===== src/rtl/fifo_stream_pkg.sv =====
// Shared definitions for the FIFO read-side stream adapter.
//   DEF_FIFO_WIDTH : default beat data width
//   DEF_BUF_DEPTH  : default output buffer depth
//   DEF_CNT_W      : default delivered-beat counter width
//   stream_beat_t  : one valid/data stream beat, reusable by drivers and monitors
package fifo_stream_pkg;

    localparam int unsigned DEF_FIFO_WIDTH = 32;
    localparam int unsigned DEF_BUF_DEPTH  = 3;
    localparam int unsigned DEF_CNT_W      = 16;

    typedef struct packed {
        logic                      valid;
        logic [DEF_FIFO_WIDTH-1:0] data;
    } stream_beat_t;

endpackage


===== src/rtl/fifo_drain_buf.sv =====
// Circular output buffer for the FIFO drain stream.
//   clk, rstN   : clock, asynchronous active-low reset
//   push        : write push_data at the write pointer (caller guarantees space)
//   push_data   : data to store
//   pop         : release the head entry (caller guarantees occ != 0)
//   flush       : discard all contents and rewind both pointers
//   occ         : registered occupancy
//   occ_next_c  : combinational occupancy after this cycle's push/pop/flush
//   head        : registered copy of the entry at the read pointer
module fifo_drain_buf
    import fifo_stream_pkg::*;
#(
    parameter int unsigned WIDTH = DEF_FIFO_WIDTH,
    parameter int unsigned DEPTH = DEF_BUF_DEPTH,
    parameter int unsigned LVL_W = $clog2(DEPTH + 1)
) (
    input  logic             clk,
    input  logic             rstN,
    input  logic             push,
    input  logic [WIDTH-1:0] push_data,
    input  logic             pop,
    input  logic             flush,
    output logic [LVL_W-1:0] occ,
    output logic [LVL_W-1:0] occ_next_c,
    output logic [WIDTH-1:0] head
);

    localparam int unsigned PTR_W = (DEPTH > 1) ? $clog2(DEPTH) : 1;

    logic [WIDTH-1:0] mem [DEPTH];
    logic [PTR_W-1:0] wr_ptr;
    logic [PTR_W-1:0] rd_ptr;
    logic [PTR_W-1:0] wr_ptr_next;
    logic [PTR_W-1:0] rd_ptr_next;
    logic [WIDTH-1:0] head_next;

    // Pointers wrap explicitly so DEPTH need not be a power of two.
    function automatic logic [PTR_W-1:0] ptr_inc(input logic [PTR_W-1:0] p);
        return (p == PTR_W'(DEPTH - 1)) ? '0 : p + PTR_W'(1);
    endfunction

    // Next pointer / occupancy state.
    always_comb begin
        occ_next_c  = occ;
        wr_ptr_next = wr_ptr;
        rd_ptr_next = rd_ptr;
        if (flush) begin
            occ_next_c  = '0;
            wr_ptr_next = '0;
            rd_ptr_next = '0;
        end else begin
            if (push) wr_ptr_next = ptr_inc(wr_ptr);
            if (pop)  rd_ptr_next = ptr_inc(rd_ptr);
            case ({push, pop})
                2'b10:   occ_next_c = occ + LVL_W'(1);
                2'b01:   occ_next_c = occ - LVL_W'(1);
                default: occ_next_c = occ;
            endcase
        end
    end

    // Next head: a push landing in the slot that becomes head bypasses the array.
    always_comb begin
        head_next = head;
        if (!flush) begin
            if (push && (wr_ptr == rd_ptr_next)) head_next = push_data;
            else                                 head_next = mem[rd_ptr_next];
        end
    end

    // Storage array; contents are only observed through the reset head register.
    always_ff @(posedge clk) begin
        if (push && !flush) mem[wr_ptr] <= push_data;
    end

    // Control state.
    always_ff @(posedge clk or negedge rstN) begin
        if (!rstN) begin
            occ    <= '0;
            wr_ptr <= '0;
            rd_ptr <= '0;
            head   <= '0;
        end else begin
            occ    <= occ_next_c;
            wr_ptr <= wr_ptr_next;
            rd_ptr <= rd_ptr_next;
            head   <= head_next;
        end
    end

endmodule


===== src/rtl/fifo_drain_stream.sv =====
// Read-side consumer of a synchronous FIFO, presenting a valid/ready stream.
// A credit check on the output buffer hides the FIFO's one-cycle read latency.
//   clk, rstN      : clock, asynchronous active-low reset
//   fifo_empty     : FIFO empty flag
//   fifo_data_out  : FIFO read data, valid the cycle after fifo_rd_en
//   fifo_rd_en     : FIFO read enable (registered)
//   flush          : synchronous discard of buffered and in-flight data
//   m_valid/m_ready/m_data : output stream
//   buf_level      : output buffer occupancy
//   beat_cnt       : completed handshakes, wrapping
module fifo_drain_stream
    import fifo_stream_pkg::*;
#(
    parameter int unsigned FIFO_WIDTH = DEF_FIFO_WIDTH,
    parameter int unsigned BUF_DEPTH  = DEF_BUF_DEPTH,
    parameter int unsigned CNT_W      = DEF_CNT_W
) (
    input  logic                           clk,
    input  logic                           rstN,
    input  logic                           fifo_empty,
    input  logic [FIFO_WIDTH-1:0]          fifo_data_out,
    output logic                           fifo_rd_en,
    input  logic                           flush,
    output logic                           m_valid,
    input  logic                           m_ready,
    output logic [FIFO_WIDTH-1:0]          m_data,
    output logic [$clog2(BUF_DEPTH+1)-1:0] buf_level,
    output logic [CNT_W-1:0]               beat_cnt
);

    localparam int unsigned LVL_W = $clog2(BUF_DEPTH + 1);
    localparam int unsigned SUM_W = LVL_W + 1;

    logic             inflight;
    logic             drop;
    logic             capture_c;
    logic             pop_c;
    logic             rd_en_next_c;
    logic [LVL_W-1:0] occ;
    logic [LVL_W-1:0] occ_next_c;

    // A beat returning during a flush, or from a read issued in the flush cycle, is discarded.
    assign capture_c = inflight && !drop && !flush;
    assign pop_c     = m_valid && m_ready;
    assign buf_level = occ;

    fifo_drain_buf #(
        .WIDTH (FIFO_WIDTH),
        .DEPTH (BUF_DEPTH),
        .LVL_W (LVL_W)
    ) u_buf (
        .clk        (clk),
        .rstN       (rstN),
        .push       (capture_c),
        .push_data  (fifo_data_out),
        .pop        (pop_c),
        .flush      (flush),
        .occ        (occ),
        .occ_next_c (occ_next_c),
        .head       (m_data)
    );

    // Issue only if the slot is guaranteed: next occupancy plus the read now in flight.
    // m_ready reaches this only through occ_next_c, which feeds a register.
    always_comb begin
        rd_en_next_c = 1'b0;
        if (!fifo_empty && !flush &&
            ((SUM_W'(occ_next_c) + SUM_W'(fifo_rd_en)) < SUM_W'(BUF_DEPTH))) begin
            rd_en_next_c = 1'b1;
        end
    end

    // Read issue, in-flight tracking, valid and handshake counter.
    always_ff @(posedge clk or negedge rstN) begin
        if (!rstN) begin
            fifo_rd_en <= 1'b0;
            inflight   <= 1'b0;
            drop       <= 1'b0;
            m_valid    <= 1'b0;
            beat_cnt   <= '0;
        end else begin
            fifo_rd_en <= rd_en_next_c;
            inflight   <= fifo_rd_en;
            drop       <= flush && fifo_rd_en;
            m_valid    <= (occ_next_c != '0);
            if (pop_c) beat_cnt <= beat_cnt + CNT_W'(1);
        end
    end

endmodule


===== config.mk =====
export PLATFORM = asap7
export DESIGN_NAME = fifo_drain_stream
export DESIGN_NICKNAME = d
export VERILOG_FILES = /design/src/rtl/fifo_stream_pkg.sv /design/src/rtl/fifo_drain_buf.sv /design/src/rtl/fifo_drain_stream.sv
export SDC_FILE = /design/constraint.sdc
export NUM_CORES = 1
export LEC_CHECK = 0
export BUFFER_PORTS_ARGS = -buffer_cell BUFx2_ASAP7_75t_R
export CORE_MARGIN = 2.5
export CORE_UTILIZATION = 55
export CORNER = TC
export CTS_CLUSTER_DIAMETER = 8
export DETAILED_ROUTE_END_ITERATION = 8
export PLACE_DENSITY = 0.77
export SLEW_MARGIN = 20
export SYNTH_ARGS = -nofsm -noshare
export SYNTH_HDL_FRONTEND = slang
export SYNTH_SLANG_ARGS = --single-unit

===== constraint.sdc =====
# times in ps, capacitances in fF
create_clock -name clk -period 370 [get_ports clk]
set_input_delay 37 -clock clk [delete_from_list [all_inputs] [get_ports clk]]
set_output_delay 37 -clock clk [all_outputs]
set_load 3 [all_outputs]

===== asap7_excerpts/config.mk =====
# Some lines of asap7/config.mk
# The design's config.mk overrides what is set with ?=.
export DONT_USE_CELLS          = *x1p*_ASAP7* *xp*_ASAP7*
export DONT_USE_CELLS          += SDF* ICG*
export IO_PLACER_H             ?= M4
export IO_PLACER_V             ?= M5
export PLACE_DENSITY ?= 0.60
export MIN_ROUTING_LAYER       ?= M2
export MIN_CLK_ROUTING_LAYER   ?= M4
export MAX_ROUTING_LAYER       ?= M7

===== asap7_excerpts/tech.lef =====
# Some lines of asap7/lef/asap7_tech_1x_201209.lef
LAYER M2
  TYPE ROUTING ;
  DIRECTION HORIZONTAL ;
  WIDTH 0.018 ;
  PITCH 0.045 0.036 ;
END M2
LAYER M3
  TYPE ROUTING ;
  DIRECTION VERTICAL ;
  PITCH 0.036 ;
  WIDTH 0.018 ;
END M3
LAYER M4
  TYPE ROUTING ;
  DIRECTION HORIZONTAL ;
  PITCH 0.048 ;
  WIDTH 0.024 ;
END M4
LAYER M5
  TYPE ROUTING ;
  DIRECTION VERTICAL ;
  PITCH 0.048 ;
  WIDTH 0.024 ;
END M5
LAYER M6
  TYPE ROUTING ;
  DIRECTION HORIZONTAL ;
  PITCH 0.064 ;
  WIDTH 0.032 ;
END M6
LAYER M7
  TYPE ROUTING ;
  DIRECTION VERTICAL ;
  PITCH 0.064 ;
  WIDTH 0.032 ;
  TYPE ROUTING ;
  DIRECTION VERTICAL ;
END M7
# Some lines of asap7/lef/asap7sc7p5t_28_R_1x_220121a.lef
SITE asap7sc7p5t
  CLASS CORE ;
  SIZE 0.054 BY 0.270 ;
END asap7sc7p5t

===== asap7_excerpts/setRC.tcl =====
# Some lines of asap7/setRC.tcl
# kohm/um and fF/um, for estimates until the routed wires are extracted.
set_layer_rc -layer M2 -resistance 4.62311E-02 -capacitance 1.84542E-01
set_layer_rc -layer M3 -resistance 3.63251E-02 -capacitance 1.53955E-01
set_layer_rc -layer M4 -resistance 2.03083E-02 -capacitance 1.89434E-01
set_layer_rc -layer M5 -resistance 1.93005E-02 -capacitance 1.71593E-01
set_layer_rc -layer M6 -resistance 1.18619E-02 -capacitance 1.76146E-01
set_layer_rc -layer M7 -resistance 1.25311E-02 -capacitance 1.47030E-01
set_wire_rc -signal -resistance 3.23151E-02 -capacitance 1.73323E-01
set_wire_rc -clock -resistance 5.13971E-02 -capacitance 1.44549E-01

===== asap7_excerpts/cells.lib =====
/* An excerpt, not the whole library; the values are those that the flow read. Cells: for some kinds
   of gate, the type with the most total area after synthesis of the first run. Some cells of the
   worst setup path after layout of the first run are included. Some of that path's arcs have their
   delay table, with only the index points near the path's slews and loads. The other tables are
   samples, cut to their first index points. Units and nominal conditions, the same in each file,
   are given once. Everything else is left out. */
/* asap7/lib/NLDM/asap7sc7p5t_AO_RVT_TT_nldm_211120.lib.gz */
library (asap7sc7p5t_AO_RVT_TT_nldm_211120) {
  delay_model : table_lookup;
  capacitive_load_unit (1,ff);
  leakage_power_unit : "1pW";
  time_unit : "1ps";
  voltage_unit : "1V";
  nom_temperature : 25;
  nom_voltage : 0.7;
  operating_conditions (PVT_0P7V_25C) {
    process : 1;
    temperature : 25;
    voltage : 0.7;
  }
  power_lut_template (power_template_7x7_x1) {
    variable_1 : input_transition_time;
    variable_2 : total_output_net_capacitance;
  }
  cell (AO21x1_ASAP7_75t_R) {
    area : 0.08748;
    leakage_power () {
      value : 121.333;
    }
    pin (Y) {
      direction : output;
      function : "(A1 * A2) + (B)";
      internal_power () {
        related_pin : "B";
        when : "(!A1 * !A2)";
        rise_power (power_template_7x7_x1) {
          index_1 ("5, 10");
          index_2 ("0.72, 1.44, 2.88");
          values ( \
            "0.101072, 0.105126, 0.108445", \
            "0.096912, 0.100737, 0.104178" \
          );
        }
      }
    }
    pin (A1) {
      direction : input;
      capacitance : 0.556025;
    }
    pin (A2) {
      direction : input;
      capacitance : 0.57002;
    }
    pin (B) {
      direction : input;
      capacitance : 0.570737;
    }
  }
}
/* asap7/lib/NLDM/asap7sc7p5t_INVBUF_RVT_TT_nldm_220122.lib.gz */
library (asap7sc7p5t_INVBUF_RVT_TT_nldm_211120) {
  lu_table_template (delay_template_7x7_x1) {
    variable_1 : input_net_transition;
    variable_2 : total_output_net_capacitance;
  }
  cell (BUFx6f_ASAP7_75t_R) {
    area : 0.1458;
    pin (Y) {
      direction : output;
      function : "A";
      timing () {
        related_pin : "A";
        timing_sense : positive_unate;
        timing_type : combinational;
        cell_rise (delay_template_7x7_x1) {
          index_1 ("40, 80, 160");
          index_2 ("11.52, 23.04");
          values ( \
            "31.4782, 39.4574", \
            "38.4662, 46.4557", \
            "47.886, 55.9021" \
          );
        }
      }
    }
    pin (A) {
      direction : input;
      capacitance : 1.20287;
    }
  }
}
/* asap7/lib/NLDM/asap7sc7p5t_OA_RVT_TT_nldm_211120.lib.gz */
library (asap7sc7p5t_OA_RVT_TT_nldm_211120) {
  lu_table_template (delay_template_7x7_x1) {
    variable_1 : input_net_transition;
    variable_2 : total_output_net_capacitance;
  }
  cell (OA21x2_ASAP7_75t_R) {
    area : 0.10206;
    pin (Y) {
      direction : output;
      function : "(A1 * B) + (A2 * B)";
      timing () {
        related_pin : "A2";
        timing_sense : positive_unate;
        timing_type : combinational;
        cell_fall (delay_template_7x7_x1) {
          index_1 ("5, 10, 20");
          index_2 ("1.44, 2.88");
          values ( \
            "23.7496, 27.2029", \
            "25.1128, 28.5773", \
            "28.2634, 31.7266" \
          );
        }
      }
    }
    pin (A1) {
      direction : input;
      capacitance : 0.554684;
    }
    pin (A2) {
      direction : input;
      capacitance : 0.584891;
    }
    pin (B) {
      direction : input;
      capacitance : 0.572654;
    }
  }
  cell (OA22x2_ASAP7_75t_R) {
    area : 0.1458;
    leakage_power () {
      value : 190.833;
    }
    pin (Y) {
      direction : output;
      function : "(A1 * B1) + (A1 * B2) + (A2 * B1) + (A2 * B2)";
    }
    pin (A1) {
      direction : input;
      capacitance : 0.547235;
    }
    pin (A2) {
      direction : input;
      capacitance : 0.585863;
    }
    pin (B1) {
      direction : input;
      capacitance : 0.500152;
    }
    pin (B2) {
      direction : input;
      capacitance : 0.554659;
    }
  }
}
/* asap7/lib/NLDM/asap7sc7p5t_SEQ_RVT_TT_nldm_220123.lib */
library (asap7sc7p5t_SEQ_RVT_TT_nldm_220123) {
  lu_table_template (delay_template_7x7) {
    variable_1 : input_net_transition;
    variable_2 : total_output_net_capacitance;
  }
  power_lut_template (passive_power_template_7x1) {
    variable_1 : input_transition_time;
  }
  cell (DFFASRHQNx1_ASAP7_75t_R) {
    area : 0.37908;
    pin (QN) {
      direction : output;
      function : "IQN";
      timing () {
        related_pin : "CLK";
        timing_sense : non_unate;
        timing_type : rising_edge;
        cell_fall (delay_template_7x7) {
          index_1 ("5, 10, 20");
          index_2 ("2.88, 5.76");
          values ( \
            "67.2161, 80.6453", \
            "68.9454, 82.3745", \
            "72.3062, 85.7377" \
          );
        }
      }
    }
    pin (CLK) {
      direction : input;
      capacitance : 0.462899;
    }
    pin (D) {
      direction : input;
      capacitance : 0.561679;
    }
    pin (RESETN) {
      direction : input;
      capacitance : 0.73979;
    }
    pin (SETN) {
      direction : input;
      capacitance : 1.07945;
    }
    ff (IQN,IQNN) {
      clear : "!SETN";
      clocked_on : "CLK";
      next_state : "!D";
      preset : "!RESETN";
    }
  }
  cell (DFFHQNx1_ASAP7_75t_R) {
    area : 0.2916;
    leakage_power () {
      value : 229.737;
    }
    pin (QN) {
      direction : output;
      function : "IQN";
    }
    pin (CLK) {
      direction : input;
      capacitance : 0.474736;
      internal_power () {
        when : "(!D * !QN)";
        fall_power (passive_power_template_7x1) {
          index_1 ("5, 10");
          values ( \
            "0.573837, 0.570405" \
          );
        }
      }
    }
    pin (D) {
      direction : input;
      capacitance : 0.558822;
    }
    ff (IQN,IQNN) {
      clocked_on : "CLK";
      next_state : "!D";
    }
  }
}
/* asap7/lib/NLDM/asap7sc7p5t_SIMPLE_RVT_TT_nldm_211120.lib.gz */
library (asap7sc7p5t_SIMPLE_RVT_TT_nldm_211120) {
  lu_table_template (delay_template_7x7_x1) {
    variable_1 : input_net_transition;
    variable_2 : total_output_net_capacitance;
  }
  cell (AND4x1_ASAP7_75t_R) {
    area : 0.10206;
    pin (Y) {
      direction : output;
      function : "(A * B * C * D)";
      timing () {
        related_pin : "B";
        timing_sense : positive_unate;
        timing_type : combinational;
        cell_rise (delay_template_7x7_x1) {
          index_1 ("20, 40");
          index_2 ("1.44, 2.88, 5.76");
          values ( \
            "35.3909, 42.3627, 54.6418", \
            "39.8292, 46.6872, 59.0501" \
          );
        }
      }
    }
    pin (A) {
      direction : input;
      capacitance : 0.59462;
    }
    pin (B) {
      direction : input;
      capacitance : 0.552521;
    }
    pin (C) {
      direction : input;
      capacitance : 0.549304;
    }
    pin (D) {
      direction : input;
      capacitance : 0.567779;
    }
  }
  cell (NOR2x1_ASAP7_75t_R) {
    area : 0.08748;
    leakage_power () {
      value : 82.0628;
    }
    pin (Y) {
      direction : output;
      function : "(!A * !B)";
    }
    pin (A) {
      direction : input;
      capacitance : 1.00136;
    }
    pin (B) {
      direction : input;
      capacitance : 1.01718;
    }
  }
  cell (OR2x2_ASAP7_75t_R) {
    area : 0.08748;
    pin (Y) {
      direction : output;
      function : "(A) + (B)";
      timing () {
        related_pin : "A";
        timing_sense : positive_unate;
        timing_type : combinational;
        cell_rise (delay_template_7x7_x1) {
          index_1 ("10, 20, 40, 80");
          index_2 ("1.44, 2.88");
          values ( \
            "20.4722, 23.8963", \
            "23.8738, 27.2537", \
            "29.8404, 33.2585", \
            "38.0545, 41.5903" \
          );
        }
      }
    }
    pin (A) {
      direction : input;
      capacitance : 0.506717;
    }
    pin (B) {
      direction : input;
      capacitance : 0.520764;
    }
  }
}

# Yosys cells after proc, flatten, opt, wreduce, memory -nomap -nowiden
# Memory sizes are Yosys's and may differ from the RTL's.
# Cells that the tools add are included.
word_totals:
  reg_bits: 58
  latchBits: 0
  ramBits: 96
  romBits: 0
  in_bits: 37
  output_inout_bits: 52
  elab_cells: 47
  mem_count: 1
mem_list:
  columns: ["name", "words", "width", "rd", "rd_ports_with_merged_regs", "wr", "line_no", "source"]
  rows:
  - ["u_buf.mem", 3, 32, 1, 0, 1, "fifo_drain_buf.sv:30", "logic [WIDTH-1:0] mem [DEPTH];"]
classes:
  n_addsub: 6
  n_mul: 0
  div: 0
  magnitude_cmp: 1
  n_eq_ne: 5
  shifts: 0
  mux: 12
  bitwise: 0
  n_reduce_logical: 13
op_table:
  columns: ["cell", "count"]
  rows:
  - ["$mux 32", 1]
  - ["$add 16x1->16 const B", 1]
  - ["$mux 2", 7]
  - ["$logic_and 1x1->1", 8]
  - ["$add 2x1->2 const B", 3]
  - ["$eq 2x2->1 const B", 3]
  - ["$pmux 2 s2", 1]
  - ["$reduce_bool 2->1", 2]
  - ["$add 2x1->3", 1]
  - ["$logic_not 1->1", 3]
  - ["$lt 3x2->1 const B", 1]
  - ["$mux 1", 3]
  - ["$eq 2x1->1 const B", 1]
  - ["$eq 2x2->1", 1]
  - ["$sub 2x1->2 const B", 1]

# Depth between registers and ports, before layout
# Gate-level depths: netlist of the first run.
depth:
  ltp_word: 10
  ltp_mapped: 9
  depth_no_buf: 8

# Cells and area by module
# Synthesis of the first run repeated with hierarchy kept, for this count alone.
hier_totals:
  hier_cells: 667
  area_unflattened_um2: 100.762
by_module_without_submodules:
  columns: ["module", "instances", "cells_per_inst", "area_each_um2", "seq_area_each_um2"]
  rows:
  - ["fifo_drain_buf", 1, 579, 86.824, 42.399]
  - ["fifo_drain_stream", 1, 88, 13.938, 7.582]

# Worst setup path before layout of the first run
# OpenSTA, ideal clock, no wires.
synth_timing:
  kind: "flip-flop to flip-flop"
  startpoint: "register beat_cnt[0]"
  endpoint: "register beat_cnt[15]"
  setup_ps: 27.8
  arrival_time_ps: 309.4
  required_time_ps: 342.2
  path_slack_ps: 32.9
  path_stages_with_launch: 8
  path_buffers: 1
  synth_period_minus_slack_ps: 337.1
  cell_sequence: "DFFASRHQNx1 -> OR2x2 -> OR5x1 -> OR4x1 -> BUFx3 -> OR5x1 -> NOR2x1 -> XNOR2x1"
synth_via:
  elab_chain_cells: 1
synth_rtl:
  columns: ["item", "line_no", "source"]
  rows:
  - ["from (decl)", "fifo_drain_stream.sv:28", "output logic [CNT_W-1:0] beat_cnt"]
  - ["from (signal assigned)", "fifo_drain_stream.sv:86", "if (pop_c) beat_cnt <= beat_cnt + CNT_W'(1);"]
  - ["$add 16x1->16", "fifo_drain_stream.sv:86", null]
# No other way between the ends.
# A chain may end at the register's enable or synchronous reset.

# Worst setup path after layout of the first run
layout_timing:
  startpoint: "register m_valid"
  endpoint: "register u_buf.head[28]"
layout_via:
  elab_chain_cells: 6
  word_cells_on_any_way: 7
  classes_between: "eq/ne: 1; mux: 3; reduce/logical: 2; memory: 1"
layout_rtl:
  columns: ["item", "line_no", "source"]
  rows:
  - ["from (decl)", "fifo_drain_stream.sv:24", "output logic m_valid,"]
  - ["from (signal assigned)", "fifo_drain_stream.sv:85", "m_valid <= (occ_next_c != '0);"]
  - ["$logic_and 1x1->1 *", "fifo_drain_stream.sv:44", "assign pop_c = m_valid && m_ready;"]
  - ["$mux 2 *", "fifo_drain_buf.sv:53", "if (pop) rd_ptr_next = ptr_inc(rd_ptr);"]
  - ["$mux 2 *", "fifo_drain_buf.sv:47", "if (flush) begin"]
  - ["branches (longest 2 deep; another with $mem_v2 3x32)", null, null]
  - ["$mux 32 *", "fifo_drain_buf.sv:66", "if (push && (wr_ptr == rd_ptr_next)) head_next = push_data;"]
  - ["to (signal assigned)", "fifo_drain_buf.sv:87", "head <= head_next;"]
  - ["to (decl)", "fifo_drain_buf.sv:25", "output logic [WIDTH-1:0] head"]
# Every way passes the cells marked *.

# Cells and area after synthesis of the first run, for the excerpt's cell types
synth_cell_usage:
  columns: ["cell_type", "count", "area_um2"]
  rows:
  - ["DFFHQNx1", 96, 27.994]
  - ["DFFASRHQNx1", 58, 21.987]
  - ["AO21x1", 105, 9.185]
  - ["NOR2x1", 101, 8.835]
  - ["OA22x2", 30, 4.374]
  - ["OA21x2", 36, 3.674]
  - ["OR2x2", 5, 0.437]
  - ["AND4x1", 1, 0.102]
  - ["types not in the excerpt (21)", 294, 25.559]
  - ["all cells", 726, 102.147]

# Slew, load and delay along the final worst setup path of the first run
# Loads are pin plus wire capacitance. Wire resistance can move a delay away from a plain table lookup.
layout_path_start:
  kind: "flip-flop to flip-flop"
  launch_clock_arrival_ps: 83.4
layout_arcs:
  columns: ["cell_type", "arc", "edges", "input_wire_delay_ps", "in_slew_ps", "fanout", "load_fF", "arc_delay_ps"]
  rows:
  - ["DFFASRHQNx1", "CLK->QN", "rise->fall", 0.0, 15.0, 7, 5.22, 81.4]
  - ["INVx2", "A->Y", "fall->rise", 0.3, 55.2, 5, 3.33, 24.0]
  - ["AND4x1", "B->Y", "rise->rise", 0.4, 28.6, 2, 1.83, 39.1]
  - ["OR2x2", "A->Y", "rise->rise", 0.1, 24.7, 2, 1.78, 26.0]
  - ["NAND2x1", "B->Y", "rise->fall", 0.2, 12.8, 3, 4.00, 18.3]
  - ["INVx2", "A->Y", "fall->rise", 0.4, 35.0, 8, 9.79, 33.1]
  - ["BUFx6f", "A->Y", "rise->rise", 2.5, 51.6, 13, 17.60, 35.9]
  - ["AOI21x1", "B->Y", "rise->fall", 4.0, 35.4, 1, 0.66, 13.1]
  - ["AO221x1", "B2->Y", "fall->fall", 0.1, 18.4, 1, 1.09, 32.9]
  - ["OA21x2", "A2->Y", "fall->fall", 0.2, 16.3, 1, 1.15, 26.4]
layout_capture:
  arrival_time_ps: 421.9
  required_time_ps: 445.5
  path_slack_ps: 23.7

==> qor.yml, run 1 <==
reg2reg_slack_ps: 24
port_buffers: 88
fin_skew_ps: 4.70
final_cell_count_no_fill: 1042
grt_pass1_wl_mm: 3.55
comb_power_share_pct: 31.9
synth_cell_type_count: 29
dp.cells: 942
dr_wl_m3_mm: 1.11
ctsRootBufferMaster: "BUFx4"
min_to: "fifo_rd_en"
finalHoldViolCount: 0
cts.sinks: 154
place.gp.congestion: 0.558
num_vias: 7122
arrival_ps: 422
htree_levels: 4
powerDensity_mw_per_mm2: 17200
seqPwrFrac_pct: 42.9
intPower_w: 0.00148
dieArea_sq_um: 347
cts_resized: 0
clkPwrFrac_pct: 25.2
start_util_pct: 57.0
core_sq_um: 179
grt_max_degree: 40
crit_chain: "INVx2, AND4x1, OR2x2, NAND2x1, INVx2, BUFx6f, AOI21x1, AO221x1, OA21x2"
final.setup.worst_slack_ps: 23.7
drv_cap: 0
path_common_cell: "INVx2"
nFillCells: 935
critPathRequiredTime_ps: 446
track_usage_pct: 7.83
layout_commonest_cell: "BUFx2"
antenna_left: 0
status: "complete, no violations"
hold_ws_ps: 8.12
cp-start-kind: "flop"
slowest_stage: "DFFASRHQNx1"
detail_route.wl_per_cell_um: 2.11
finalCriticalPeriod_ps: 346
p_sw_w: 0.000646
die_w_um: 18.6
setup_viol: 0
die_h_um: 18.6
fin_nets: 968
layout-drive-gt1-share_pct: 33.1
multi_input_area_sq_um: 44.4
grt_setup_unrepaired: "false"
cp_slowest_stage_delay_ps: 81
wl_m4_um: 248
regArea_sq_um: 50.0
synth_seq_area_share_pct: 48.9
numCtsBuffers: 17
gr-total-overflow: 0
worst_pin_slew_ps: 127
first_pass_iters: 4
cellLeakagePower_nw: 92.5
finalCritPeriodShare_pct: 93.6
io_pins: 89
worstSetupEndpointType: "flop"
diodes: 0
hold_path.startpoint: "fifo_empty"
synthArstFlopShare_pct: 37.7
grt_pass1_vias: 6915
rows: 49
yosys_most_used_dff: "DFFHQNx1"
cts_buffer_depth: 2
synth_area_per_cell_sq_um: 0.141
vdd_drop_max_v: 0.00619
syn_inst: 726
final.setup.tns_ps: 0
cts_tree: "done"
viasPerCell: 6.83
wirelength_mm: 2.20
relSlewSlack_pct: 60.2
drt_iter0_markers: 194
reg2reg_from: "m_valid"
hpwl_mm: 1.48
worstHoldPathType: "input port to flop"
clk_latency_ps: 85
ys_ff_latch: 154
switching_share_pct: 30.4
clk_pin_slew_ps: 15
reg2reg_depth: 9
wl_m2_um: 797
crit_path_max_fanout: 13
drc: 0
report.final.slew_viol_count: 0
r2r_end: "u_buf.head[28]"
holdPathStages: 4
syn_area_sq_um: 102
clock.fmax_mhz: 2890
yosysWarnings: 1
final_cell_mix: "BUFx2, AO21x1, NOR2x1"
post-place-ws_ps: 34.4
crit_type: "flop to flop"
synthToLayoutAreaGrowth_pct: 21.1
-- worst max-delay path, delay by kind of cell (launching register included) --
family / cells / cell delay, ps
compound gates: 3 / 72
buf+inv: 3 / 93
flops: 1 / 81
simple gates: 3 / 83
-- Yosys cell counts (2+ instances only) --
cell           n  area, sq um
OA211x2        4        0.467
OA22x2        30         4.37
OR3x1          6        0.525
AO21x1       105         9.19
DFFASRHQNx1   58         22.0
OR4x1          5        0.510
AOI21x1       30         3.50
AND2x2         8        0.700
AND3x1         6        0.525
INVx1         90         3.94
BUFx3          6        0.525
OA21x2        36         3.67
BUFx2         43         3.13
NAND2x1       35         3.06
XNOR2x2       15         2.41
OR5x1          2        0.233
NOR2x1       101         8.84
AO221x1       31         4.52
INVx2          3        0.175
OAI21x1        3        0.350
OR2x2          5        0.437
OAI22x1        2        0.292
DFFHQNx1      96         28.0
-- worst max path at each step --
stage,slack [ps],cells after the start,to,start
6_report,24,9,u_buf.head[28],m_valid
3_3_place_gp,41,9,u_buf.head[12],m_valid
4_1_cts,28,9,u_buf.head[28],m_valid
5_1_grt,10,9,u_buf.head[28],m_valid
2_1_floorplan,33,7,beat_cnt[15],beat_cnt[0]
3_5_place_dp,34,9,u_buf.head[28],m_valid
-- routing by layer --
metal | global-route usage, % | vias up | share of wire, %
M6 | 0 | 0 | 0
M2 | 16.9 | 3859 | 36
M1 | - | 2772 | -
M7 | 0 | - | 0
M5 | 1.74 | 0 | 2.3
M4 | 2.99 | 66 | 11
M3 | 16.3 | 425 | 50
-- final cells by class --
cell class | instances | share of cell area (%)
Timing Repair Buffer | 178 | 10.9
Sequential cell | 154 | 40.4
Multi-Input combinational cell | 429 | 35.9
Clock buffer | 27 | 4.78
Tap cell | 98 | 2.31
Inverter | 93 | 3.33
Clock inverter | 5 | 0.342
Tie cell | 58 | 2.05
-- logic make-up after synthesis --
group / synth area share, %
buffers and inverters: 7.61
AO/OA/AOI/OAI: 26.0
AND/OR/NAND/NOR: 14.9
XOR/XNOR: 2.53
flip-flops: 48.9
other: 0.0428
-- power by group through the flow --
stage | combinational (W) | sequential (W) | clock, W
final | 0.000677 | 0.000910 | 0.000534
after CTS | 0.000681 | 0.000910 | 0.000537
after floorplan | 0.000533 | 0.000909 | 0
after global placement | 0.000656 | 0.000920 | 0
after global routing | 0.000715 | 0.000921 | 0.000551
after detailed placement | 0.000665 | 0.000923 | 0
-- registers in the layout (all words and copies together) (netlist names) --
name          flops
beat_cnt         16
drop              1
fifo_rd_en        1
inflight          1
m_valid           1
u_buf.head       32
u_buf.mem        96
u_buf.occ         2
u_buf.rd_ptr      2
u_buf.wr_ptr      2
-- through the flow --
step                      total power (W)  cell area, sq um  utilization [%]
after detailed placement          0.00159               112             62.7
after global placement            0.00158               112             62.7
after global routing              0.00219               124             69.0
after floorplan                   0.00144               105                -
final                             0.00212               124             69.0
after CTS                         0.00213               124             68.9
-- repair_timing --
action	in CTS	in global routing
setup buffers	0	0
endpoints found under the hold margin	156	5
hold buffers	67	1
Note: power is estimated with default switching activity, not from simulation.
==> inputs of run 2 (changes only) <==
--- a/config.mk
+++ b/config.mk
@@ -6,12 +6,13 @@
 export NUM_CORES = 1
 export LEC_CHECK = 0
 export BUFFER_PORTS_ARGS = -buffer_cell BUFx2_ASAP7_75t_R
+export CAP_MARGIN = 15
 export CORE_MARGIN = 2.5
-export CORE_UTILIZATION = 55
+export CORE_UTILIZATION = 59
 export CORNER = TC
 export CTS_CLUSTER_DIAMETER = 8
 export DETAILED_ROUTE_END_ITERATION = 8
-export PLACE_DENSITY = 0.77
+export PLACE_DENSITY = 0.82
 export SLEW_MARGIN = 20
 export SYNTH_ARGS = -nofsm -noshare
 export SYNTH_HDL_FRONTEND = slang
==> qor.yml, run 2 (synthesis results as in run 1) <==
totalPowerFinal_w: 0.00211  # -0.47%
layout-drive-gt1-share_pct: 33.2  # +0.14 points
start_util_pct: 61.6  # +4.6 points
viasPerCell: 7.00  # +2.4%
cts_resized: 0  # unchanged
io_pins: 89  # unchanged
dieArea_sq_um: 330  # -5.0%
final_core_util_pct: 74.7  # +5.8 points
clk_pin_slew_ps: 18  # +3 ps
hpwl_mm: 1.45  # -1.8%
clk_latency_ps: 88  # +3 ps
num_vias: 7282  # +2.2%
detail_route.wl_per_cell_um: 2.15  # +1.7%
worst_pin_slew_ps: 113  # -14.5 ps
status: "complete, no violations"
die_w_um: 18.2  # -2.5%
drv_cap: 0  # unchanged
switching_share_pct: 30.7  # +0.30 points
finalCriticalPeriod_ps: 343  # -3.68 ps
ctsRootBufferMaster: "BUFx4"
numCtsBuffers: 17  # unchanged
worstSetupEndpointType: "flop"
reg2reg_from: "m_valid"
largest_register_ff_count: 96  # unchanged
fin_skew_ps: 9.07  # +4.37 ps
comb_power_share_pct: 32.3  # +0.4 points
arrival_ps: 419  # -3 ps
reg.largest.list: "u_buf.mem (96), u_buf.head (32), beat_cnt (16)"
htree_levels: 4  # unchanged
die_h_um: 18.2  # -2.5%
core_sq_um: 166  # -7.5%
gr-total-overflow: 0  # unchanged
cts_buffer_depth: 2  # unchanged
drc: 0  # unchanged
cp-start-kind: "flop"
grt_max_degree: 55  # +38%
vdd_drop_max_v: 0.00647  # +4.5%
p_sw_w: 0.000649  # +0.51%
worstHoldPathType: "input port to flop"
cts_tree: "done"
final.setup.tns_ps: 0  # unchanged
place.gp.congestion: 0.551  # -1.2%
rows: 47  # -4.1%
critPathRequiredTime_ps: 446  # about the same
relSlewSlack_pct: 64.8  # +4.5 points
seqPwrFrac_pct: 43.1  # +0.2 points
grt_pass1_wl_mm: 3.50  # -1.2%
fin_nets: 970  # +0.21%
hold_path.startpoint: "fifo_data_out[21]"
track_usage_pct: 8.24  # +0.41 points
first_pass_iters: 4  # unchanged
final_cell_mix: "BUFx2, AO21x1, NOR2x1"
finalCritPeriodShare_pct: 92.6  # -0.99 points
synthToLayoutAreaGrowth_pct: 21.4
min_to: "u_buf.head[21]"
drt_iter0_markers: 156  # -20%
port_buffers: 88  # unchanged
layout_commonest_cell: "BUFx2"
report.final.slew_viol_count: 0  # unchanged
reg2reg_slack_ps: 27  # +4 ps
grt_setup_unrepaired: "false"
wirelength_mm: 2.24  # +1.5%
holdPathStages: 4  # unchanged
cellLeakagePower_nw: 93.2  # +0.75%
setup_viol: 0  # unchanged
crit_type: "flop to flop"
regMostFlops: "u_buf.mem"
diodes: 0  # unchanged
cts.sinks: 154  # unchanged
intPower_w: 0.00146  # -0.91%
clock.fmax_mhz: 2920  # +1.1%
grt_pass1_vias: 6866  # -0.71%
antenna_left: 0  # unchanged
powerDensity_mw_per_mm2: 17000  # -0.72%
finalHoldViolCount: 0  # unchanged
r2r_end: "u_buf.head[4]"
reg2reg_depth: 9  # unchanged
crit_path_max_fanout: 25  # +12
clkPwrFrac_pct: 24.6  # -0.6 points
==> run 2: critical path, cell delays in order (launching register included) <==
cell	delay, ps
DFFASRHQNx1	81
INVx2	24
AND4x1	38
OR2x2	26
NAND2x1	20
INVx2	17
BUFx6f	38
AOI21x1	18
AO221x1	32
OA21x2	24
==> run 2: how the worst max path moves through the flow <==
stage                            from  depth (start not counted)  slack, ps              to
after floorplan           beat_cnt[0]                          7         33    beat_cnt[15]
after global placement    beat_cnt[0]                          6         49    beat_cnt[15]
after detailed placement  beat_cnt[0]                          6         44    beat_cnt[15]
after CTS                     m_valid                          9         40  u_buf.head[28]
after global routing          m_valid                          9         20   u_buf.head[0]
final                         m_valid                          9         27   u_buf.head[4]
==> run 2: what timing repair did <==
item                      CTS  global route
hold endpoints to repair  161             0
hold buffers               69             0
setup buffers               0             0
==> run 2: per-layer routing <==
| metal | vias up | routed length (um) | GRT usage, % |
|---|---|---|---|
| M6 | 0 | 0 | 0 |
| M7 | - | 0 | 0 |
| M4 | 64 | 280 | 3.26 |
| M1 | 2776 | - | - |
| M5 | 0 | 64 | 1.80 |
| M3 | 496 | 1140 | 17.4 |
| M2 | 3946 | 752 | 17.5 |
==> run 2: power by group through the flow <==
stage | registers [W] | logic [W] | clock network [W]
after floorplan | 0.000909 | 0.000533 | 0
after global placement | 0.000919 | 0.000652 | 0
after CTS | 0.000910 | 0.000685 | 0.000520
after detailed placement | 0.000923 | 0.000667 | 0
after global routing | 0.000920 | 0.000716 | 0.000535
final | 0.000909 | 0.000682 | 0.000520
==> run 2: cell type report <==
class | instances | area (sq um)
clock inverters | 5 | 0.452
clock buffers | 27 | 5.67
inverters | 93 | 4.11
tie cells | 58 | 2.54
well taps | 94 | 2.74
multi-input cells | 429 | 44.4
repair buffers | 180 | 14.1
fillers | 787 | 41.9
flip-flops and latches | 154 | 50.0
==> run 2: per-stage QoR <==
step	hold WS (ps)	std cells	setup WS (ps)	instance area (sq um)
2_1_floorplan	15.8	783	32.9	105
3_3_place_gp	58.6	937	48.6	112
3_5_place_dp	48.8	939	43.5	113
4_1_cts	5.65	1040	39.9	124
5_1_grt	2.35	1040	20.3	124
6_report	5.66	1040	27.4	124
